`src/rtl/cpu_sequencer.sv`:
```
// -----------------------------------------------------------------------------
// cpu_sequencer
//
// Multi-cycle control unit for the 8-bit CPU core. Each instruction passes
// through the phases FETCH -> DECODE -> EXEC -> WB.
//
//  * FETCH reads a 16-bit word from instruction memory over a req/ack
//    handshake. The word is latched into the instruction register (ir) and the
//    program counter advances.
//  * The register-file write strobe is asserted in WB only, so each
//    instruction writes the register file at most once.
//  * A halt request stops the core at the next instruction boundary. An
//    instruction that is already in flight always completes before the halt.
//
// Ports
//  clk, rst       clock; synchronous active-high reset
//  run            level: start or continue execution (checked in IDLE and WB)
//  halt_req       request a stop at the next instruction boundary
//  imem_req       fetch request, held high for the whole FETCH phase
//  imem_addr      fetch address, always equal to pc
//  imem_ack       fetch data valid this cycle (used only in FETCH)
//  imem_rdata     fetched instruction word
//  ir             current instruction, drives the decoder
//  dec_we         decoder write enable for the current instruction
//  rf_we          register-file write strobe (WB only)
//  pc             address of the next fetch
//  state          IDLE=0 FETCH=1 DECODE=2 EXEC=3 WB=4 HALT=5
//  busy           executing (not IDLE and not HALT)
//  halted         sitting in HALT
//  retired        count of instructions completed since reset (wraps)
// -----------------------------------------------------------------------------
module cpu_sequencer #(
  parameter int PC_W  = 8,
  parameter int CNT_W = 16
) (
  input  logic             clk,
  input  logic             rst,
  input  logic             run,
  input  logic             halt_req,
  output logic             imem_req,
  output logic [PC_W-1:0]  imem_addr,
  input  logic             imem_ack,
  input  logic [15:0]      imem_rdata,
  output logic [15:0]      ir,
  input  logic             dec_we,
  output logic             rf_we,
  output logic [PC_W-1:0]  pc,
  output logic [2:0]       state,
  output logic             busy,
  output logic             halted,
  output logic [CNT_W-1:0] retired
);

  typedef enum logic [2:0] {
    S_IDLE   = 3'd0,
    S_FETCH  = 3'd1,
    S_DECODE = 3'd2,
    S_EXEC   = 3'd3,
    S_WB     = 3'd4,
    S_HALT   = 3'd5
  } state_t;

  state_t            state_q, state_d;
  logic [PC_W-1:0]   pc_q, pc_d;
  logic [15:0]       ir_q, ir_d;
  logic [CNT_W-1:0]  retired_q, retired_d;
  logic              halt_pend_q, halt_pend_d;
  logic              imem_req_q, imem_req_d;
  logic              busy_q, busy_d;
  logic              halted_q, halted_d;

  // Next-state logic. The status outputs are derived from state_d so that
  // their registered copies track state_q exactly. In particular, imem_req
  // drops in the cycle after the ack.
  always_comb begin
    state_d     = state_q;
    pc_d        = pc_q;
    ir_d        = ir_q;
    retired_d   = retired_q;
    halt_pend_d = halt_pend_q;

    case (state_q)
      S_IDLE: begin
        if (run) state_d = S_FETCH;
      end
      S_FETCH: begin
        if (halt_req) halt_pend_d = 1'b1;
        // An ack in the first FETCH cycle is legal (zero-wait memory).
        if (imem_ack) begin
          ir_d    = imem_rdata;
          pc_d    = pc_q + PC_W'(1);
          state_d = S_DECODE;
        end
      end
      S_DECODE: begin
        if (halt_req) halt_pend_d = 1'b1;
        state_d = S_EXEC;
      end
      S_EXEC: begin
        if (halt_req) halt_pend_d = 1'b1;
        state_d = S_WB;
      end
      S_WB: begin
        retired_d = retired_q + CNT_W'(1);
        // A halt request that arrives in WB itself also counts, so this is
        // the only point where the core can stop.
        if (halt_pend_q || halt_req) begin
          state_d     = S_HALT;
          halt_pend_d = 1'b0;
        end else if (run) begin
          state_d = S_FETCH;
        end else begin
          state_d = S_IDLE;
        end
      end
      S_HALT: begin
        if (!run) state_d = S_IDLE;
      end
      default: state_d = S_IDLE;
    endcase

    imem_req_d = (state_d == S_FETCH);
    busy_d     = (state_d == S_FETCH) || (state_d == S_DECODE) ||
                 (state_d == S_EXEC)  || (state_d == S_WB);
    halted_d   = (state_d == S_HALT);
  end

  // State register. Reset takes priority over everything, which also drops
  // any fetch that is in flight.
  always_ff @(posedge clk) begin
    if (rst) begin
      state_q     <= S_IDLE;
      pc_q        <= '0;
      ir_q        <= '0;
      retired_q   <= '0;
      halt_pend_q <= 1'b0;
      imem_req_q  <= 1'b0;
      busy_q      <= 1'b0;
      halted_q    <= 1'b0;
    end else begin
      state_q     <= state_d;
      pc_q        <= pc_d;
      ir_q        <= ir_d;
      retired_q   <= retired_d;
      halt_pend_q <= halt_pend_d;
      imem_req_q  <= imem_req_d;
      busy_q      <= busy_d;
      halted_q    <= halted_d;
    end
  end

  // The write strobe passes the decoder's enable straight through, but only
  // while the core is in WB.
  assign rf_we     = (state_q == S_WB) && dec_we;

  assign imem_req  = imem_req_q;
  assign imem_addr = pc_q;
  assign pc        = pc_q;
  assign ir        = ir_q;
  assign state     = state_q;
  assign busy      = busy_q;
  assign halted    = halted_q;
  assign retired   = retired_q;

endmodule

```
`config.mk`:
```
export PLATFORM = asap7
export DESIGN_NAME = cpu_sequencer
export DESIGN_NICKNAME = d
export VERILOG_FILES = /design/src/rtl/cpu_sequencer.sv
export SDC_FILE = /design/constraint.sdc
export NUM_CORES = 1
export LEC_CHECK = 0
export BUFFER_PORTS_ARGS = -buffer_cell BUFx2_ASAP7_75t_R
export CAP_MARGIN = 20
export CORE_MARGIN = 2
export CORE_UTILIZATION = 53
export CORNER = BC
export CTS_CLUSTER_SIZE = 8
export DETAILED_ROUTE_END_ITERATION = 8
export HOLD_SLACK_MARGIN = 8.0
export PLACE_DENSITY_LB_ADDON = 0.08
export SYNTH_ARGS = -nofsm -noshare
export SYNTH_HDL_FRONTEND = slang
export SYNTH_SLANG_ARGS = --single-unit
```
`constraint.sdc`:
```
# times in ps, capacitances in fF
create_clock -name clk -period 260 [get_ports clk]
set_input_delay 13 -clock clk [delete_from_list [all_inputs] [get_ports clk]]
set_output_delay 13 -clock clk [all_outputs]
set_load 1 [all_outputs]
```
==> flow_summary.ini, run 1 <==
[floorplan]
dieArea_um2 = 140
num_rows = 28
dieWidth_um = 11.8
initial_utilization = 0.555
ios = 77
fp.dieH_um = 11.8
coreArea_um2 = 58.8

[outcome]
status = completed

[clock_tree]
cts_resized = 0
cts_tree = built
numCtsBuffers = 5
root_buffer = BUFx2
postCtsSetupBuffers = 0
htreeDepth = 2
clkSinkCount = 47
path_clk_slew_ps = 35
clockBufferDepth = 2
clk_latency_ps = 43

[sta]
holdWs_ps = 10.4
layout_setup_ws_ps = 55.0
maxSlewViolCount = 0
min_period_ps = 205
setup_violations = 0
finalClockSkew_ps = 4.37
fin_crit_sh = 0.788
hold_violations = 0
max_slew.worst_pin.slew_ps = 84.4
rsz0062_at_grt = false
fin_tns_setup_ps = 0
fmax_ghz = 4.88
timing.slew.headroom = 0.736

[finish]
diodes = 0
final_nets = 384
fin_util = 0.715
final_area_um2 = 42.0
syn_to_final_growth_pct = 28.8
drive_gt1_frac = 0.488
fill_cells = 320
layoutNonFillerInstCount = 419

[critical_path]
end_kind = flip-flop
ff2ff_path_depth = 4
crit_type = reg2reg
critPathRequiredTime_ps = 293
startpoint_type = flip-flop
cp_max_fo = 13
cp.arrival_ps = 238

[hold_path]
hold_class = in2reg
whs_path_depth = 5

[placed_design]
dp_hpwl_um = 505
dp_slack_ps = 58.2
dp_cells = 371
place.gp.congestion = 0.523
postPlaceCellArea_um2 = 38.1
portBuffers = 76

[logic_synthesis]
syn-num-nets = 281
avgSynthCellArea_um2 = 0.126
synth_top_cell_by_area = DFFHQNx1
ys_ff_latch = 47
netlist.area_leader.share = 0.420
synthFlopType = DFFHQNx1
yosys_warnings = 1
yosys-top-cells-area = DFFHQNx1 42%, INVx1 6.4%, OA211x2 6.4%
synthCells = 259
async_flop_share = 0
synth.distinct_cells = 28
yosysSeqAreaShare = 0.420
netlist_area_um2 = 32.6

[drt]
drt_iter0_markers = 98
routed.top_layer = M5
ant_nets = 0
num_vias = 2523
wl_um = 715
dr.pass1.iters = 4
drc = 0
post_drt_via_cell_ratio = 6.02
wl_m3_um = 311
wl_per_cell_um = 1.71
wl_m2_um = 284
wl_m4_um = 83

[pwr]
power_mw = 0.578
power_per_cell_area_mw_per_mm2 = 13800
peakVddDrop_mv = 3.99
p_leak_nw = 25.8

[global_route]
first_global_vias = 2324
grt_pass1_wl_um = 1140
grt_usage = 0.0624
grt_overflow = 0
grt_start_max_net_pins = 35

[job]
drv_cap = 0
-- flip-flops by register name (all words and copies together) (netlist names) --
signal / flops
imem_req: 1
state: 3
imem_addr: 8
ir: 16
retired: 16
halted: 1
busy: 1
halt_pend_q: 1
-- layout by cell type, fill, tap and decap left out, types with 3 or more instances in the layout --
cell type	Yosys	final
BUFx2	15	121
AO31x2	3	3
AND2x2	8	8
OA21x2	5	5
DFFHQNx1	47	47
OR5x1	3	3
OA211x2	18	18
INVx1	48	48
AND3x1	15	15
AO21x1	7	7
XNOR2x2	6	6
OAI21x1	7	7
OR4x1	9	9
AOI21x1	5	5
OR3x1	12	12
NAND2x1	19	19
NOR2x1	11	11
-- cell usage after synthesis, drive strengths merged (2+ instances only) --
library cell and count:
AO21 9, DFFHQN 47, INV 50, OAI21 7
XNOR2 6, NAND2 20, OR4 9, AND5 3
OR3 12, AOI21 5, OA21 5, OR2 2
BUF 23, AO31 3, NOR2 11, AND3 15
OA211 18, OR5 3, AND2 9
-- layout make-up --
type / instances / area [um^2] / share of cell area
well taps: 56 / 1.63 / 0.0389
flip-flops and latches: 47 / 13.7 / 0.326
multi-input cells: 139 / 14.7 / 0.349
clock buffers: 6 / 0.802 / 0.0191
inverters: 50 / 2.22 / 0.0527
repair buffers: 119 / 8.78 / 0.209
clock inverters: 2 / 0.204 / 0.00486
-- what timing repair did --
item	4_1_cts	5_1_grt
hold buffers	39	1
endpoints found under the setup margin	0	0
endpoints found under the hold margin	25	1
-- per-layer routing --
layer / up-vias / track usage
M7: - / 0
M6: 0 / 0
M5: 0 / 0.0181
M4: 41 / 0.0338
M3: 143 / 0.113
M2: 1295 / 0.141
M1: 1044 / -
-- worst max-delay path, stage by stage, from the launching register on --
cell	delay [ps]
DFFHQNx1	77
NAND2x2	13
OR4x1	51
OR5x1	42
AOI21x1	10
-- where the power goes --
group / switching [mW] / internal [mW] / total [mW]
Clock: 0.100 / 0.0851 / 0.186
Sequential: 0.0117 / 0.288 / 0.300
Combinational: 0.0383 / 0.0540 / 0.0924
-- cell families (layout without fill, tap and decap cells) --
group,Yosys count,count (layout),share of synthesized area
simple gates,85,85,0.247
buf+inv,73,177,0.130
compound gates,48,48,0.174
flops,47,47,0.420
xor+xnor,6,6,0.0295
-- path summary, 6_finish.rpt --
path / start / end / slack (ps)
setup / recovery: state[0]$_SDFF_PP0_ / retired[14]$_SDFFE_PP0P_ / 55
hold / removal: imem_ack / imem_req$_SDFF_PP0_ / 10
setup reg to reg: state[0]$_SDFF_PP0_ / retired[14]$_SDFFE_PP0P_ / 55
hold reg to reg: imem_addr[6]$_SDFFE_PP0P_ / imem_addr[6]$_SDFFE_PP0P_ / 40
No activity file was read; power rests on OpenSTA's default activity.
==> inputs of run 2 (changes only) <==
--- a/config.mk
+++ b/config.mk
@@ -8,7 +8,7 @@
 export BUFFER_PORTS_ARGS = -buffer_cell BUFx2_ASAP7_75t_R
 export CAP_MARGIN = 20
 export CORE_MARGIN = 2
-export CORE_UTILIZATION = 53
+export CORE_UTILIZATION = 47
 export CORNER = BC
 export CTS_CLUSTER_SIZE = 8
 export DETAILED_ROUTE_END_ITERATION = 8
==> constraint.sdc (replaced) <==
# times in ps, capacitances in fF
create_clock -name clk -period 170 [get_ports clk]
set_input_delay 8.5 -clock clk [delete_from_list [all_inputs] [get_ports clk]]
set_output_delay 8.5 -clock clk [all_outputs]
set_load 1 [all_outputs]
==> run 2 against run 1 <==
Compared with the run above: clock power up 20%; cell area up 8.1%; critical path depth unchanged; setup slack worse by 54 ps; global-route usage down 0.39 points; via count up 5.4%; count of clock-buffer cells in the layout up 1; sequential share of layout area down 2.4 points; sequential power up 51%; core utilization down 3.6 points; sequential cell count unchanged.
==> flow_summary.ini, run 2 (synthesis results as in run 1) <==
[outcome]
status = completed

[sta]
timing.slew.headroom = 0.851
layout_setup_ws_ps = 0.842
fmax_ghz = 5.91
hold_violations = 0
rsz0062_at_grt = true
max_slew.worst_pin.slew_ps = 47.6
setup_violations = 0
finalClockSkew_ps = 4.02
fin_crit_sh = 0.995
holdWs_ps = 9.44
maxSlewViolCount = 0
min_period_ps = 169

[placed_design]
postPlaceCellArea_um2 = 40.3
dp_hpwl_um = 530
portBuffers = 76
dp_slack_ps = -3.73
place.gp.congestion = 0.524

[job]
drv_cap = 0

[critical_path]
path_buf_inv = 0
r2r_slack_ps = 0.8
critPathRequiredTime_ps = 203
cp.arrival_ps = 202
critPathTopFamily = simple AND/OR/NAND/NOR gates
crit_type = reg2reg
path_cells = AND2x4 -> AND5x2 -> AND5x1 -> AO21x2
cp_max_fo = 10
startpoint_type = flip-flop
slowest_stage = DFFHQNx1
end_kind = flip-flop
critPathMaxStageDelay_ps = 52

[finish]
final_cell_mix = 131 x BUFx2, 48 x INVx1, 46 x DFFHQNx1
drive_gt1_frac = 0.546
diodes = 0
syn_to_final_growth_pct = 39.2
fin_util = 0.679
final_nets = 421
layout_commonest_cell = BUFx2
final_area_um2 = 45.4

[floorplan]
coreArea_um2 = 66.9
dieWidth_um = 12.3
num_rows = 30
ios = 77
dieArea_um2 = 152
fp.dieH_um = 12.3
initial_utilization = 0.488

[global_route]
grt_usage = 0.0586
grt_start_max_net_pins = 35
grt_overflow = 0
first_global_vias = 2468
grt_pass1_wl_um = 1190

[drt]
wl_m2_um = 317
drt_iter0_markers = 79
post_drt_via_cell_ratio = 5.80
wl_m3_um = 332
wl_um = 762
wl_m4_um = 77
drc = 0
num_vias = 2660
wl_per_cell_um = 1.66
ant_nets = 0
dr.pass1.iters = 4

[pwr]
peakVddDrop_mv = 5.23
power_mw = 0.846
p_leak_nw = 30.5
power_per_cell_area_mw_per_mm2 = 18600

[clock_tree]
path_clk_slew_ps = 30
clkSinkCount = 47
clockBufferDepth = 2
numCtsBuffers = 5
htreeDepth = 2
cts_tree = built
clk_latency_ps = 41
root_buffer = BUFx2

[hold_path]
hold_class = in2reg
[run 2: where the power goes]
| part | internal [mW] | switching (mW) |
|---|---|---|
| clock | 0.0941 | 0.130 |
| combinational | 0.0982 | 0.0693 |
| sequential | 0.441 | 0.0131 |
[run 2: area by class of cell]
class	count	area, um^2
fill	383	21.5
multi-input combinational	139	14.8
sequential	47	13.7
timing repair buffer	156	12.2
inverter	50	2.22
tap	60	1.75
clock buffer	7	0.714
[run 2: metal layers]
metal,vias to the layer above,share of wire,GRT usage
M7,-,0,0
M1,1117,-,-
M5,0,0.045,0.0200
M4,40,0.10,0.0289
M6,0,0,0
M3,149,0.44,0.102
M2,1354,0.42,0.137
[run 2: through the flow]
step                setup TNS, ps  std cells
floorplan                       0        259
global placement            -4.83        397
detailed placement          -7.42        397
CTS                             0        446
global route                -4.75        459
finish                          0        459
[run 2: final timing paths]
kind,startpoint,end,cells past startpoint
max,state[0]$_SDFF_PP0_,retired[12]$_SDFFE_PP0P_,4
min,run,halted$_SDFF_PP0_,5
max reg2reg,state[0]$_SDFF_PP0_,retired[12]$_SDFFE_PP0P_,4
min reg2reg,imem_addr[6]$_SDFFE_PP0P_,imem_addr[6]$_SDFFE_PP0P_,1
[run 2: what timing repair did]
| item | CTS | global route |
|---|---|---|
| hold endpoints to repair | 31 | 8 |
| endpoints found under the setup margin | 4 | 12 |
| setup buffers | 0 | 4 |
| cloned | 0 | 1 |
| hold buffers | 42 | 8 |
| pin swaps | 1 | 5 |
| gates resized for setup | 1 | 10 |
[run 2: worst reg2reg max path: stages, from the launching register on]
cell	delay, ps
DFFHQNx1	52
AND2x4	20
AND5x2	42
AND5x1	35
AO21x2	13
==> inputs of run 3 (changes only) <==
--- a/config.mk
+++ b/config.mk
@@ -5,6 +5,7 @@
 export SDC_FILE = /design/constraint.sdc
 export NUM_CORES = 1
 export LEC_CHECK = 0
+export ABC_AREA = 1
 export BUFFER_PORTS_ARGS = -buffer_cell BUFx2_ASAP7_75t_R
 export CAP_MARGIN = 20
 export CORE_MARGIN = 2
==> run 3 against run 2 <==
Compared with the run above: register-to-register slack worse by 13 ps; cell area grew 6.4%; critical endpoint is now imem_addr[4]$_SDFFE_PP0P_; largest power group unchanged; via count down 1.7%; first-iteration DRC count fell by 32%; combinational power grew 17%; largest cell class unchanged; cell count is 4.4% higher; wire length up 1.2%; sequential power is essentially flat; die area is 0.63% lower; clock power is 27% higher; the flow now finishes with violations (negative setup slack); non-clock buffer count up 10.
==> flow_summary.ini, run 3 <==
[sta]
finalClockSkew_ps = 3.60
fin_crit_sh = 1.07
layout_setup_ws_ps = -12.2
holdWs_ps = 9.89
fmax_ghz = 5.49
min_period_ps = 182
rsz0062_at_grt = true
hold_violations = 0
maxSlewViolCount = 0
max_slew.worst_pin.slew_ps = 46.3
timing.slew.headroom = 0.855
setup_violations = 17

[finish]
fin_util = 0.727
final_nets = 440
drive_gt1_frac = 0.604
syn_to_final_growth_pct = 49.5
seq_area_um2 = 13.7
diodes = 0
multiInputGateArea_um2 = 15.4
final_cell_mix = 133 x BUFx2, 53 x INVx1, 44 x DFFHQNx1
layout_commonest_cell = BUFx2
fill_cells = 361

[global_route]
grt_usage = 0.0608
grt_pass1_wl_um = 1210
grt_start_max_net_pins = 22
grt_overflow = 0
first_global_vias = 2526

[logic_synthesis]
netlist_area_um2 = 32.3
yosys-top-cells-area = DFFHQNx1 42%, OA21x2 13%, INVx1 7.3%
async_flop_share = 0
synth_top_cell_by_area = DFFHQNx1
synth.distinct_cells = 24
yosys_warnings = 1
netlist.area_leader.share = 0.424
yosysSeqAreaShare = 0.424
yosys-top-cells-count = 54 x INVx1, 47 x DFFHQNx1, 41 x OA21x2
avgSynthCellArea_um2 = 0.125
ys_ff_latch = 47
synthFlopType = DFFHQNx1
synthCells = 259
yosysMostFrequentCell = INVx1
syn-num-nets = 281

[critical_path]
cp.arrival_ps = 216
end_kind = flip-flop
cp_max_fo = 5
crit_type = reg2reg
startpoint_type = flip-flop
critPathRequiredTime_ps = 204

[drt]
drc = 0
routed.top_layer = M5
ant_nets = 0
wl_m3_um = 360
wl_per_cell_um = 1.61
dr.pass1.iters = 3
wl_m2_um = 298
num_vias = 2616
drt_iter0_markers = 54
wl_um = 771
wl_m4_um = 74
post_drt_via_cell_ratio = 5.46

[floorplan]
dieArea_um2 = 151
fp.dieH_um = 12.3
coreArea_um2 = 66.5
dieWidth_um = 12.3
ios = 77
initial_utilization = 0.486
num_rows = 30

[outcome]
status = finished, violations left
violations = negative setup slack

[clock_tree]
root_buffer = BUFx2
cts_tree = built
htreeDepth = 2
path_clk_slew_ps = 32
clkSinkCount = 47
clk_latency_ps = 41
clockBufferDepth = 2
numCtsBuffers = 5

[pwr]
power_per_cell_area_mw_per_mm2 = 19300
power_mw = 0.935
peakVddDrop_mv = 6.43
p_leak_nw = 34.1

[placed_design]
portBuffers = 76
dp_slack_ps = -15.0
dp_hpwl_um = 542
place.gp.congestion = 0.552

[job]
drv_cap = 0

[hold_path]
hold_class = in2reg
[run 3: cell count changes after synthesis, sizes merged, moves of 4 or more]
| cell | before | now |
|---|---|---|
| OR3 | 12 | 1 |
| OR4 | 9 | 0 |
| BUF | 23 | 15 |
| OA21 | 5 | 41 |
| OA211 | 18 | 2 |
| NAND3 | 0 | 4 |
| NOR2 | 11 | 27 |
| XNOR2 | 6 | 0 |
| INV | 50 | 58 |
[run 3: final timing paths]
path                       startpoint                   endpoint  slack [ps]  cells after the start
min                               run        imem_req$_SDFF_PP0_          10                      5
max reg2reg       state[1]$_SDFF_PP0_  imem_addr[4]$_SDFFE_PP0P_         -12                      8
min reg2reg  retired[13]$_SDFFE_PP0P_   retired[13]$_SDFFE_PP0P_          37                      1
max               state[1]$_SDFF_PP0_  imem_addr[4]$_SDFFE_PP0P_         -12                      8
[run 3: cell type report]
cell class / instances / share of cell area
Clock buffer: 8 / 0.0214
Inverter: 58 / 0.0573
Multi-Input combinational cell: 139 / 0.319
Sequential cell: 47 / 0.284
Tap cell: 60 / 0.0362
Timing Repair Buffer: 166 / 0.279
Timing Repair inverter: 1 / 0.00302
[run 3: power breakdown]
group / internal (mW) / switching (mW)
Clock: 0.147 / 0.138
Sequential: 0.444 / 0.00915
Combinational: 0.114 / 0.0829
[run 3: cell families after synthesis]
kind of cell           synth area share
XOR/XNOR                        0.00992
AND/OR/NAND/NOR                   0.243
flip-flops                        0.424
buffers and inverters             0.115
AO/OA/AOI/OAI                     0.208
[run 3: per-layer routing]
layer | GRT usage | vias to the layer above
M7 | 0 | -
M1 | - | 1108
M3 | 0.122 | 140
M5 | 0.0201 | 0
M2 | 0.125 | 1321
M6 | 0 | 0
M4 | 0.0288 | 47
[run 3: stage by stage]
step,TNS [ps],std cells,area (um^2)
4_1_cts,-114,472,46.8
5_1_grt,-318,479,48.3
3_3_place_gp,-253,407,41.1
3_5_place_dp,-271,407,41.1
2_1_floorplan,-145,259,32.5
6_report,-105,479,48.3
[run 3: worst max-delay path, cell delays in order, from the launching register on]
cell and delay [ps]:
DFFHQNx2 54, INVx2 13, NOR2x2 11, NAND2x2 14, NOR2x2 16, AND3x4 24, AND3x4 20, NOR2x1 7
OA21x2 16
[run 3: what timing repair did]
| item | in CTS | in global routing |
|---|---|---|
| gates resized for setup | 9 | 23 |
| endpoints found under the hold margin | 27 | 0 |
| pin swaps | 5 | 12 |
| hold buffers | 53 | 0 |
| gates cloned | 0 | 4 |
| setup endpoints to repair | 35 | 38 |
| setup buffers | 4 | 5 |
